==> config.mk <==
export PLATFORM = asap7
export DESIGN_NAME = step_sequencer_flat
export DESIGN_NICKNAME = d
export VERILOG_FILES = /design/src/rtl/step_sequencer_pkg.sv /design/src/rtl/step_sequencer_if.sv /design/src/rtl/step_onehot_decoder.sv /design/src/rtl/step_sequencer.sv /design/src/flat_wrapper.sv
export SDC_FILE = /design/constraint.sdc
export NUM_CORES = 1
export LEC_CHECK = 0
export BUFFER_PORTS_ARGS = -buffer_cell BUFx2_ASAP7_75t_R
export CAP_MARGIN = 20
export CELL_PAD_IN_SITES_DETAIL_PLACEMENT = 0
export CELL_PAD_IN_SITES_GLOBAL_PLACEMENT = 1
export CORE_MARGIN = 1.5
export CORE_UTILIZATION = 32
export CORNER = TC
export CTS_CLUSTER_DIAMETER = 5
export DETAILED_ROUTE_END_ITERATION = 6
export PLACE_DENSITY_LB_ADDON = 0.1
export REMOVE_ABC_BUFFERS = 1
export SLEW_MARGIN = 30
export SYNTH_ARGS = -nofsm -noshare
export SYNTH_HDL_FRONTEND = slang
export SYNTH_SLANG_ARGS = --single-unit
==> constraint.sdc <==
# times in ps, capacitances in fF
create_clock -name Clock -period 270 [get_ports Clock]
set_input_delay 13.5 -clock Clock [delete_from_list [all_inputs] [get_ports Clock]]
set_output_delay 13.5 -clock Clock [all_outputs]
set_load 5 [all_outputs]
==> src/rtl/step_sequencer_pkg.sv <==
// rtl/step_sequencer_pkg.sv - shared control-unit step sequencer types and defaults
package step_sequencer_pkg;

    typedef enum logic [1:0] {
        ST_IDLE = 2'd0,
        ST_RUN  = 2'd1,
        ST_WAIT = 2'd2,
        ST_HALT = 2'd3
    } step_state_t;

    // Also consumed by the control-unit decoder to size its step tables.
    localparam int DEFAULT_WIDTH    = 3;
    localparam int DEFAULT_MAX_STEP = 7;

endpackage

==> src/rtl/step_sequencer_if.sv <==
// rtl/step_sequencer_if.sv - control/status bundle between decoder and step sequencer
interface step_sequencer_if #(
    parameter int WIDTH    = step_sequencer_pkg::DEFAULT_WIDTH,
    parameter int MAX_STEP = step_sequencer_pkg::DEFAULT_MAX_STEP
);
    logic                Run;
    logic                Clear;
    logic                Stall;
    logic                Espera1ciclo;
    logic [WIDTH-1:0]    Tstep;
    logic [MAX_STEP:0]   StepOneHot;
    logic                Busy;
    logic                Done;
    logic                Overflow;

    modport master (
        output Run, Clear, Stall, Espera1ciclo,
        input  Tstep, StepOneHot, Busy, Done, Overflow
    );

    modport slave (
        input  Run, Clear, Stall, Espera1ciclo,
        output Tstep, StepOneHot, Busy, Done, Overflow
    );
endinterface

==> src/rtl/step_onehot_decoder.sv <==
// rtl/step_onehot_decoder.sv - binary step index to gated one-hot step vector
module step_onehot_decoder #(
    parameter int WIDTH    = step_sequencer_pkg::DEFAULT_WIDTH,
    parameter int MAX_STEP = step_sequencer_pkg::DEFAULT_MAX_STEP
) (
    input  logic [WIDTH-1:0]  step,
    input  logic              enable,
    output logic [MAX_STEP:0] onehot
);
    always_comb begin
        onehot = '0;
        if (enable) begin
            for (int i = 0; i <= MAX_STEP; i++) begin
                if (step == WIDTH'(i)) begin
                    onehot[i] = 1'b1;
                end
            end
        end
    end
endmodule

==> src/rtl/step_sequencer.sv <==
// rtl/step_sequencer.sv - instruction step sequencer with wait/stall, wrap/saturate and done pulse
module step_sequencer
    import step_sequencer_pkg::*;
#(
    parameter int WIDTH    = DEFAULT_WIDTH,
    parameter int MAX_STEP = DEFAULT_MAX_STEP,
    parameter bit WRAP     = 1'b1
) (
    input  logic Clock,
    input  logic Reset,
    step_sequencer_if.slave bus
);
    generate
        if (MAX_STEP < 1 || MAX_STEP > (2 ** WIDTH) - 1) begin : g_bad_max_step
            $error("step_sequencer: MAX_STEP out of range for WIDTH");
        end
    endgenerate

    localparam logic [WIDTH-1:0] LAST = WIDTH'(MAX_STEP);

    step_state_t      state, state_nxt;
    logic [WIDTH-1:0] tstep, tstep_nxt;
    logic             busy, done, overflow;
    logic             done_nxt, overflow_nxt;
    logic             advance, finish;

    always_ff @(posedge Clock) begin
        if (Reset) begin
            state    <= ST_IDLE;
            tstep    <= '0;
            busy     <= 1'b0;
            done     <= 1'b0;
            overflow <= 1'b0;
        end else begin
            state    <= state_nxt;
            tstep    <= tstep_nxt;
            busy     <= (state_nxt == ST_RUN) || (state_nxt == ST_WAIT);
            done     <= done_nxt;
            overflow <= overflow_nxt;
        end
    end

    always_comb begin
        state_nxt    = state;
        tstep_nxt    = tstep;
        done_nxt     = 1'b0;
        overflow_nxt = overflow;
        advance      = 1'b0;
        finish       = 1'b0;

        case (state)
            ST_IDLE: begin
                tstep_nxt = '0;
                if (bus.Run) begin
                    state_nxt = ST_RUN;
                end
            end
            ST_RUN: begin
                if (bus.Clear) begin
                    finish = 1'b1;
                end else if (bus.Espera1ciclo) begin
                    state_nxt = ST_WAIT;
                end else if (!bus.Stall) begin
                    advance = 1'b1;
                end
            end
            ST_WAIT: begin
                // The wait cycle is the held copy of the step; leaving it advances.
                if (bus.Clear) begin
                    finish = 1'b1;
                end else begin
                    advance = 1'b1;
                end
            end
            ST_HALT: begin
                if (bus.Clear) begin
                    finish = 1'b1;
                end
            end
            default: state_nxt = ST_IDLE;
        endcase

        if (advance) begin
            state_nxt = ST_RUN;
            if (tstep < LAST) begin
                tstep_nxt = tstep + WIDTH'(1);
            end else if (WRAP) begin
                finish = 1'b1;
            end else begin
                overflow_nxt = 1'b1;
                state_nxt    = ST_HALT;
            end
        end

        // Clear and wrap share this path, so coinciding events give one Done.
        if (finish) begin
            tstep_nxt    = '0;
            done_nxt     = 1'b1;
            overflow_nxt = 1'b0;
            state_nxt    = bus.Run ? ST_RUN : ST_IDLE;
        end
    end

    step_onehot_decoder #(
        .WIDTH    (WIDTH),
        .MAX_STEP (MAX_STEP)
    ) u_decoder (
        .step   (tstep),
        .enable (busy),
        .onehot (bus.StepOneHot)
    );

    assign bus.Tstep    = tstep;
    assign bus.Busy     = busy;
    assign bus.Done     = done;
    assign bus.Overflow = overflow;
endmodule
==> src/flat_wrapper.sv <==
// flat-port wrapper written by rule: the top's interface ports become plain ports
module step_sequencer_flat import step_sequencer_pkg::*;
#(
    parameter int WIDTH    = DEFAULT_WIDTH,
    parameter int MAX_STEP = DEFAULT_MAX_STEP,
    parameter bit WRAP     = 1'b1
)
  (Clock, Reset, bus_Run, bus_Clear, bus_Stall, bus_Espera1ciclo, bus_Tstep, bus_StepOneHot, bus_Busy, bus_Done, bus_Overflow);
  step_sequencer_if #(.WIDTH(WIDTH), .MAX_STEP(MAX_STEP)) bus_i ();
  input  logic Clock;
  input  logic Reset;
  input wire logic [$bits(bus_i.Run)-1:0] bus_Run;
  input wire logic [$bits(bus_i.Clear)-1:0] bus_Clear;
  input wire logic [$bits(bus_i.Stall)-1:0] bus_Stall;
  input wire logic [$bits(bus_i.Espera1ciclo)-1:0] bus_Espera1ciclo;
  output wire logic [$bits(bus_i.Tstep)-1:0] bus_Tstep;
  output wire logic [$bits(bus_i.StepOneHot)-1:0] bus_StepOneHot;
  output wire logic [$bits(bus_i.Busy)-1:0] bus_Busy;
  output wire logic [$bits(bus_i.Done)-1:0] bus_Done;
  output wire logic [$bits(bus_i.Overflow)-1:0] bus_Overflow;
  assign bus_i.Run = bus_Run;
  assign bus_i.Clear = bus_Clear;
  assign bus_i.Stall = bus_Stall;
  assign bus_i.Espera1ciclo = bus_Espera1ciclo;
  assign bus_Tstep = bus_i.Tstep;
  assign bus_StepOneHot = bus_i.StepOneHot;
  assign bus_Busy = bus_i.Busy;
  assign bus_Done = bus_i.Done;
  assign bus_Overflow = bus_i.Overflow;
  step_sequencer #(.WIDTH(WIDTH), .MAX_STEP(MAX_STEP), .WRAP(WRAP)) u_core (.Clock(Clock), .Reset(Reset), .bus(bus_i));
endmodule
== Yosys cells after proc, flatten, opt, wreduce, memory -nomap -nowiden ==
Index checks and enable logic that the tools add are counted.
Operators by class
  add/subtract/negate cells: 1
  $mul: 0
  div/mod/pow operators: 0
  magnitude comparators: 1
  eq/ne operators: 12
  shifts and indexed selects: 0
  mux-type cells: 29
  bitwise logic cells: 0
  reductions and logical operators: 5
Operator list (number)
  $mux 1: 18
  $eq 3x3->1 const B: 4
  $mux 2: 5
  $mux 3: 3
  $mux 8: 1
  $eq 2x2->1 const B: 3
  $eq 3x2->1 const B: 2
  $eq 2x1->1 const B: 2
  $pmux 2 s2: 1
  $add 3x1->3 const B: 1
  $eq 3x1->1 const B: 1
  $logic_not 3->1: 1
  $lt 3x3->1 const B: 1
  $reduce_or 3->1: 1
  $logic_not 2->1: 1
  $pmux 1 s2: 1
  $reduce_or 2->1: 1
  $logic_or 1x1->1: 1
Storage, ports and cells
  register bits after elaboration: 7
  bits in latches: 0
  RAM bits: 0
  memory bits (read-only): 0
  input bits: 6
  output and inout bits: 14
  logic and storage cells: 52
  memories: 0

== Logic depth before layout (Yosys ltp) ==
Gate-level depths: netlist of the first run.
  word-level depth: 8
  depth in mapped cells: 6
  gate-level depth less buffers: 5

== By module ==
A second synthesis of the first run with hierarchy kept.
Unflattened totals
  cell total of the unflattened synthesis: 64
  area total of the unflattened synthesis: 7.450 µm²
By module, submodules not included
  step_sequencer: instances 1, cells an instance 52, area each 6.269 µm², seq. area each 2.041 µm²
  step_onehot_decoder: instances 1, cells an instance 12, area each 1.181 µm², seq. area each 0.000 µm²

== Worst setup path after synthesis of the first run ==
Ideal clock, no wire load.
  kind: reg-to-reg
  from: register u_core.state[1]
  to: register u_core.tstep[2] (netlist: u_core.bus.Tstep[2])
  library setup time: 5.0 ps
  arrival time: 215.6 ps
  data required time: 265.0 ps
  setup slack: 49.4 ps
  stages on the path, launching flop included: 6
  buffers on the path: 0
  period minus slack after synthesis: 220.6 ps
  path through: DFFHQNx1 INVx3 OR4x1 AO21x1 OA211x2 AND2x4
Between the ends
  cells in the longest elaborated chain, start to end: 6
  elaborated cells on any way between the ends: 13
  those cells by class: 3 x eq/ne; 7 x mux; 3 x reduce/logical
RTL lines
  start, declared: line step_sequencer.sv:21  | step_state_t state, state_nxt;
  start signal, assigned: line step_sequencer.sv:35  | state <= state_nxt;
  $eq 2x1->1 or $eq 2x2->1 (tied branches): line step_sequencer.sv:51  | case (state)
  $reduce_or 3->1 (no source line)
  $mux 1
  $mux 1: line step_sequencer.sv:85  | if (tstep < LAST) begin
  $mux 1: line step_sequencer.sv:83  | if (advance) begin
  $reduce_or 2->1 (no source line)
  end signal, assigned: line step_sequencer.sv:36  | tstep <= tstep_nxt;
  end, declared: line step_sequencer.sv:22  | logic [WIDTH-1:0] tstep, tstep_nxt;
Parallel ways exist; a longest one is shown, timed or not.
A chain may end at the register's enable or synchronous reset.

== Worst setup path in the final report of the first run ==
Same ends and word-level chain as after synthesis.

==> results by group, run 1 <==
Route
  • Vias: 621
  • Vias per cell: 5.09
  • 1st-pass router iterations: 2
  • Routed Antenna Nets: 0
  • Routed Wire Length: 157 µm
  • Drt wl/cell: 1.29 µm
  • DRC viols: 0
  • Initial DRC Count: 12

Worst setup path
  • Critical path, cell by cell: INVx3 > OR4x1 > AO21x1 > OA211x2 > AND2x4
  • Crit-path leading delay family: compound AO/OA/AOI/OAI gates
  • Worst Setup SP: u_core.state[1]
  • Crit-path max FO: 5
  • CP Buf/Inv Count: 1
  • CP required: 304 ps
  • Crit. End Element: register
  • R2R depth: 5
  • CP Launch Type: register
  • CP peak stage delay: 68 ps
  • Reg2reg setup slack: 36 ps
  • R2r startpoint: u_core.state[1]
  • Crit path DAT: approximately 270 ps
  • CP Depth: 5
  • Slowest CP cell: DFFHQNx1
  • Crit path to: u_core.bus.Tstep[2]
  • Worst r2r dst: u_core.bus.Tstep[2]
  • Critical path type: register to register

Power and ir drop
  • Leak Pwr: 9.13 nW
  • NetSw: between 0.02 and 0.025 mW
  • Int Pwr: 0.0653 mW
  • P per Cell Area: 8920 mW/mm²
  • Sequential power share: 0.381
  • Switching Share: 0.255
  • Max VDD drop: 3.32 mV
  • Clock share of power: 0.452
  • Combinational share of power: 0.167

Die
  • Starting Density: 0.331
  • Chip width: 7.73 µm
  • Core area: 21.6 µm²
  • # IOs: 20
  • Row cnt: 17
  • Die area: between 50 and 60 µm²
  • Die Y: 7.73 µm

Global routing
  • First-pass GRT wire length: roughly 260 µm
  • Largest net degree at the start of global routing: 9
  • Vias in the first global route: 606
  • GRT overflow: 0
  • GRT Util Overall: 0.0350

Hold path
  • Hold WC Path Type: input port to register
  • Hold path depth: 3

Clocking
  • Clock Sinks: 7
  • Resized Gates After CTS: 0
  • Clock tree buffer depth: 2
  • Worst-Skew Late Latency: 38 ps
  • Num CTS Buffers: 3
  • CTS tree: done
  • CTS root buffer: BUFx2
  • Hold buffers post-CTS: 1
  • Setup repair bufs after CTS: 0
  • H-tree depth: 1
  • CTS clk-pin slew, worst paths: 18 ps

STA
  • Clock skew: 2.84 ps
  • RSZ-0062 raised after global routing: false
  • Final setup violation count: 0
  • Setup TNS: 0 ps
  • Slew @ Worst Pin: roughly 56 ps
  • Rel. slew slack: 0.824
  • Final period util: 0.867
  • Hold Fails Final Rpt: 0
  • Fmax: 4.27 GHz
  • Max Slew Vio Count: 0
  • Final Critical Period: 234 ps

Final layout
  • Most common cell after layout, fill and taps aside: BUFx2
  • Most frequent cells in the layout: 22 x BUFx2, 10 x INVx1, 7 x AND3x1, 7 x DFFHQNx1, 5 x AO21x1
  • Flip-flop and latch area: 2.04 µm²
  • Number of fillers in the final layout: 151
  • Nets@finish: between 90 and 100
  • Share of cells above drive strength 1: 0.432
  • P&R area growth vs syn: 37.6%
  • Antenna cells: 0
  • Final Instance Count excl. Fillers: 122
  • Area occupied by multi-input gates: 4.20 µm²

Place
  • Routability cong.: 0.493
  • Post-DP HPWL: roughly 130 µm
  • Placed instance count: approximately 120
  • PortBufs: 18

Synthesis
  • Top_reg_cell synth: DFFHQNx1
  • Yosys cell types: 22
  • Mapped Cells: 66
  • Sequential element share of the synthesized area: 0.286
  • Average footprint of a synthesized cell: approximately 0.11 µm²
  • Synth async-reset ratio: 0
  • Yosys reg bits: 7
  • Yosys warnings: 1
  • Mapped Area: around 7 µm²

Outcome
  • Outcome: finished, final reports clean

Job
  • Max cap viols: 0
[flip-flops by register name, indices dropped and copies added, names as in the netlist]
name	count
u_core.bus.Busy	1
u_core.bus.Done	1
u_core.state	2
u_core.bus.Tstep	3
[synthesized netlist by cell type, drive strengths merged, types with 3 or more instances]
| master | number | area share |
|---|---|---|
| OR3 | 4 | 0.049 |
| AO21 | 5 | 0.061 |
| OA21 | 4 | 0.057 |
| AND3 | 7 | 0.086 |
| NAND2 | 3 | 0.037 |
| INV | 12 | 0.080 |
| BUF | 3 | 0.041 |
| OR4 | 3 | 0.043 |
| DFFHQN | 7 | 0.29 |
| OA211 | 3 | 0.049 |
| NOR2 | 4 | 0.049 |
[layer usage]
layer,global-route usage,share of wire,vias to the layer above,wire [µm]
M1,-,-,266,-
M2,0.0701,0.40,309,63
M3,0.0642,0.45,31,70
M4,0.0182,0.089,15,14
M5,0.0199,0.057,0,9
M6,0,0,0,0
M7,0,0,-,0
[worst min path at each step]
stage | startpoint | endpoint | slack (ps)
6_report | Reset | u_core.bus.Done | 6
5_1_grt | Reset | u_core.bus.Done | 5
4_1_cts | Reset | u_core.bus.Done | 4
3_5_place_dp | Reset | u_core.bus.Done | 33
3_3_place_gp | Reset | u_core.bus.Done | 33
2_1_floorplan | Reset | u_core.bus.Done | 11
[worst register-to-register path, delay by kind of cell (launching register included)]
kind	cells	stage delay [ps]
compound gates	2	73
buf+inv	1	17
flops	1	68
simple gates	2	72
[cell families (layout without fill, tap and decap cells)]
logic type             count (synthesis)  in the layout  synth area share
AO/OA/AOI/OAI                         15             15             0.216
flip-flops                             7              7             0.286
buffers and inverters                 15             37             0.120
AND/OR/NAND/NOR                       28             28             0.371
other                                  1              1           0.00612
[final cells by class]
cell class / instances / area share
Multi-Input combinational cell: 43 / 0.427
Sequential cell: 7 / 0.208
Timing Repair Buffer: 21 / 0.159
Tap cell: 34 / 0.101
Inverter: 12 / 0.0579
Clock buffer: 4 / 0.0430
Tie cell: 1 / 0.00445
[power groups by stage]
stage	sequential, mW	clock (mW)	combinational, mW
floorplan	0.0344	0	0.0101
global placement	0.0345	0	0.0145
detailed placement	0.0345	0	0.0144
CTS	0.0334	0.0403	0.0147
global route	0.0335	0.0414	0.0154
finish	0.0334	0.0397	0.0146
[per-stage QoR]
| stage | area, µm² | power [mW] | setup WS [ps] | hold slack, ps | util |
|---|---|---|---|---|---|
| final | 9.83 | 0.0877 | 35.9 | 5.62 | 0.456 |
| after global routing | 9.83 | 0.0903 | 32.3 | 4.66 | 0.456 |
| after CTS | 9.83 | 0.0884 | 35.9 | 3.98 | 0.456 |
| after detailed placement | 9.33 | 0.0489 | 41.6 | 32.9 | 0.433 |
| after global placement | 9.33 | 0.0490 | 44.6 | 33.0 | 0.433 |
| after floorplan | 6.85 | 0.0445 | 48.8 | 10.7 | - |
(Power assumes the default switching activity.)
==> run 2: changes to the inputs <==
--- a/config.mk
+++ b/config.mk
@@ -7,10 +7,10 @@
 export LEC_CHECK = 0
 export BUFFER_PORTS_ARGS = -buffer_cell BUFx2_ASAP7_75t_R
 export CAP_MARGIN = 20
-export CELL_PAD_IN_SITES_DETAIL_PLACEMENT = 0
-export CELL_PAD_IN_SITES_GLOBAL_PLACEMENT = 1
+export CELL_PAD_IN_SITES_DETAIL_PLACEMENT = 1
+export CELL_PAD_IN_SITES_GLOBAL_PLACEMENT = 2
 export CORE_MARGIN = 1.5
-export CORE_UTILIZATION = 32
+export CORE_UTILIZATION = 28
 export CORNER = TC
 export CTS_CLUSTER_DIAMETER = 5
 export DETAILED_ROUTE_END_ITERATION = 6
==> results by group, run 2 (synthesis results as in run 1) <==
Outcome
  • Outcome: finished, final reports clean (unchanged)

STA
  • Slew @ Worst Pin: 56.4 ps (was 56.2 ps)
  • Final period util: 0.858 (was 0.867)
  • Rel. slew slack: 0.824 (about the same)
  • Fmax: 4.32 GHz (was 4.27 GHz)
  • Final setup violation count: 0 (unchanged)
  • Setup TNS: 0 ps (unchanged)
  • Clock skew: 2.27 ps (was 2.84 ps)
  • Max Slew Vio Count: 0 (unchanged)
  • RSZ-0062 raised after global routing: false (unchanged)
  • Hold Fails Final Rpt: 0 (unchanged)
  • Final Critical Period: 232 ps (was 234 ps)

Power and ir drop
  • P per Cell Area: 7700 mW/mm² (was 8920 mW/mm²)
  • Total power: 0.0751 mW (was 0.0877 mW)
  • Max VDD drop: 1.67 mV (was 3.32 mV)
  • Leak Pwr: 8.89 nW (was 9.13 nW)

Global routing
  • GRT Util Overall: 0.0336 (was 0.0350)
  • Largest net degree at the start of global routing: 9 (unchanged)
  • GRT overflow: 0 (unchanged)
  • Vias in the first global route: 625 (was 606)
  • First-pass GRT wire length: 285 µm (was 260 µm)

Place
  • Routability cong.: 0.474 (was 0.493)
  • PortBufs: 18 (unchanged)
  • Post-DP HPWL: 147 µm (was 131 µm)

Worst setup path
  • Crit-path max FO: 5 (unchanged)
  • CP Launch Type: register (unchanged)
  • CP peak stage delay: 66 ps (was 68 ps)
  • Critical path type: register to register (unchanged)
  • Crit. End Element: register (unchanged)
  • Crit path DAT: 265 ps (was 268 ps)
  • CP required: 303 ps (was 304 ps)
  • Critical path, cell by cell: INVx3 > OR4x1 > AO21x1 > OA211x2 > OA21x2 (was INVx3 > OR4x1 > AO21x1 > OA211x2 > AND2x4)
  • Slowest CP cell: DFFHQNx1 (unchanged)

Die
  • Starting Density: 0.293 (was 0.331)
  • Core area: 24.4 µm² (was 21.6 µm²)
  • Chip width: 8.05 µm (was 7.73 µm)
  • Die area: 64.8 µm² (was 59.7 µm²)
  • Row cnt: 18 (was 17)
  • # IOs: 20 (unchanged)
  • Die Y: 8.05 µm (was 7.73 µm)

Route
  • Routed wl M3: 82 µm (was 70 µm)
  • Routed Antenna Nets: 0 (unchanged)
  • WL M2: 64 µm (was 63 µm)
  • DRC viols: 0 (unchanged)
  • Drt wl/cell: 1.37 µm (was 1.29 µm)
  • M4 WL: 15 µm (was 14 µm)
  • Vias: 587 (was 621)
  • Routed Wire Length: 170 µm (was 157 µm)
  • 1st-pass router iterations: 3 (was 2)
  • Initial DRC Count: 1 (was 12)
  • Vias per cell: 4.73 (was 5.09)

Final layout
  • Most frequent cells in the layout: 23 x BUFx2, 10 x INVx1, 7 x AND3x1, 7 x DFFHQNx1, 5 x AO21x1 (was 22 x BUFx2, 10 x INVx1, 7 x AND3x1, 7 x DFFHQNx1, 5 x AO21x1)
  • Most common cell after layout, fill and taps aside: BUFx2 (unchanged)
  • Max reg flops: 3 (unchanged)
  • Share of cells above drive strength 1: 0.432 (unchanged)
  • Antenna cells: 0 (unchanged)
  • P&R area growth vs syn: 36.5% (was 37.6%)
  • Nets@finish: 95 (unchanged)

Clocking
  • CTS clk-pin slew, worst paths: 16 ps (was 18 ps)
  • Worst-Skew Late Latency: 38 ps (about the same)
  • Hold buffers post-CTS: 1 (unchanged)
  • Num CTS Buffers: 3 (unchanged)
  • CTS tree: done (unchanged)
  • Resized Gates After CTS: 0 (unchanged)
  • Clock Sinks: 7 (unchanged)
  • Setup repair bufs after CTS: 0 (unchanged)
  • CTS root buffer: BUFx2 (unchanged)
  • Clock tree buffer depth: 2 (unchanged)
  • H-tree depth: 1 (unchanged)

Job
  • Max cap viols: 0 (unchanged)

Hold path
  • Hold WC Path Type: input port to register (unchanged)
## run 2: final timing paths
check / startpoint / end / slack [ps] / cells after the start
setup / recovery: u_core.state[1] / u_core.bus.Tstep[1] / 38 / 5
hold reg to reg: u_core.state[1] / u_core.state[1] / 84 / 2
setup reg to reg: u_core.state[1] / u_core.bus.Tstep[1] / 38 / 5
hold / removal: Reset / u_core.bus.Done / 7 / 3
## run 2: report_power, final
group          internal [mW]  total, mW  switching, mW
logic                0.00648     0.0148        0.00827
registers             0.0321     0.0335        0.00137
clock network         0.0149     0.0268         0.0119
## run 2: final cells by class
cell class	count	area, µm²
Timing Repair Buffer	21	1.56
Sequential cell	7	2.04
Tap cell	36	1.05
Multi-Input combinational cell	43	4.20
Tie cell	1	0.0437
Inverter	12	0.569
Clock buffer	4	0.292
Fill cell	185	14.7
## run 2: critical path: cells and delay by family, from the launching register on
| family | cells | cell delay (ps) |
|---|---|---|
| AO/OA/AOI/OAI | 3 | 93 |
| buffers and inverters | 1 | 16 |
| flip-flops | 1 | 66 |
| AND/OR/NAND/NOR | 1 | 51 |
## run 2: through the flow
step	cell area [µm²]	utilization	setup slack, ps	cells	hold WS (ps)
floorplan	6.85	-	48.8	63	10.7
detailed placement	9.39	0.385	40.7	119	33.1
CTS	9.75	0.400	37.1	124	6.98
finish	9.75	0.400	38.3	124	6.83
global placement	9.39	0.385	44.2	119	33.0
global route	9.75	0.400	32.4	124	7.97
## run 2: layer usage
metal,part of all wire,up-vias,global-route usage
M7,0,-,0
M6,0,0,0
M5,0.041,0,0.0164
M4,0.088,10,0.0130
M3,0.48,31,0.0694
M2,0.38,280,0.0646
M1,-,266,-
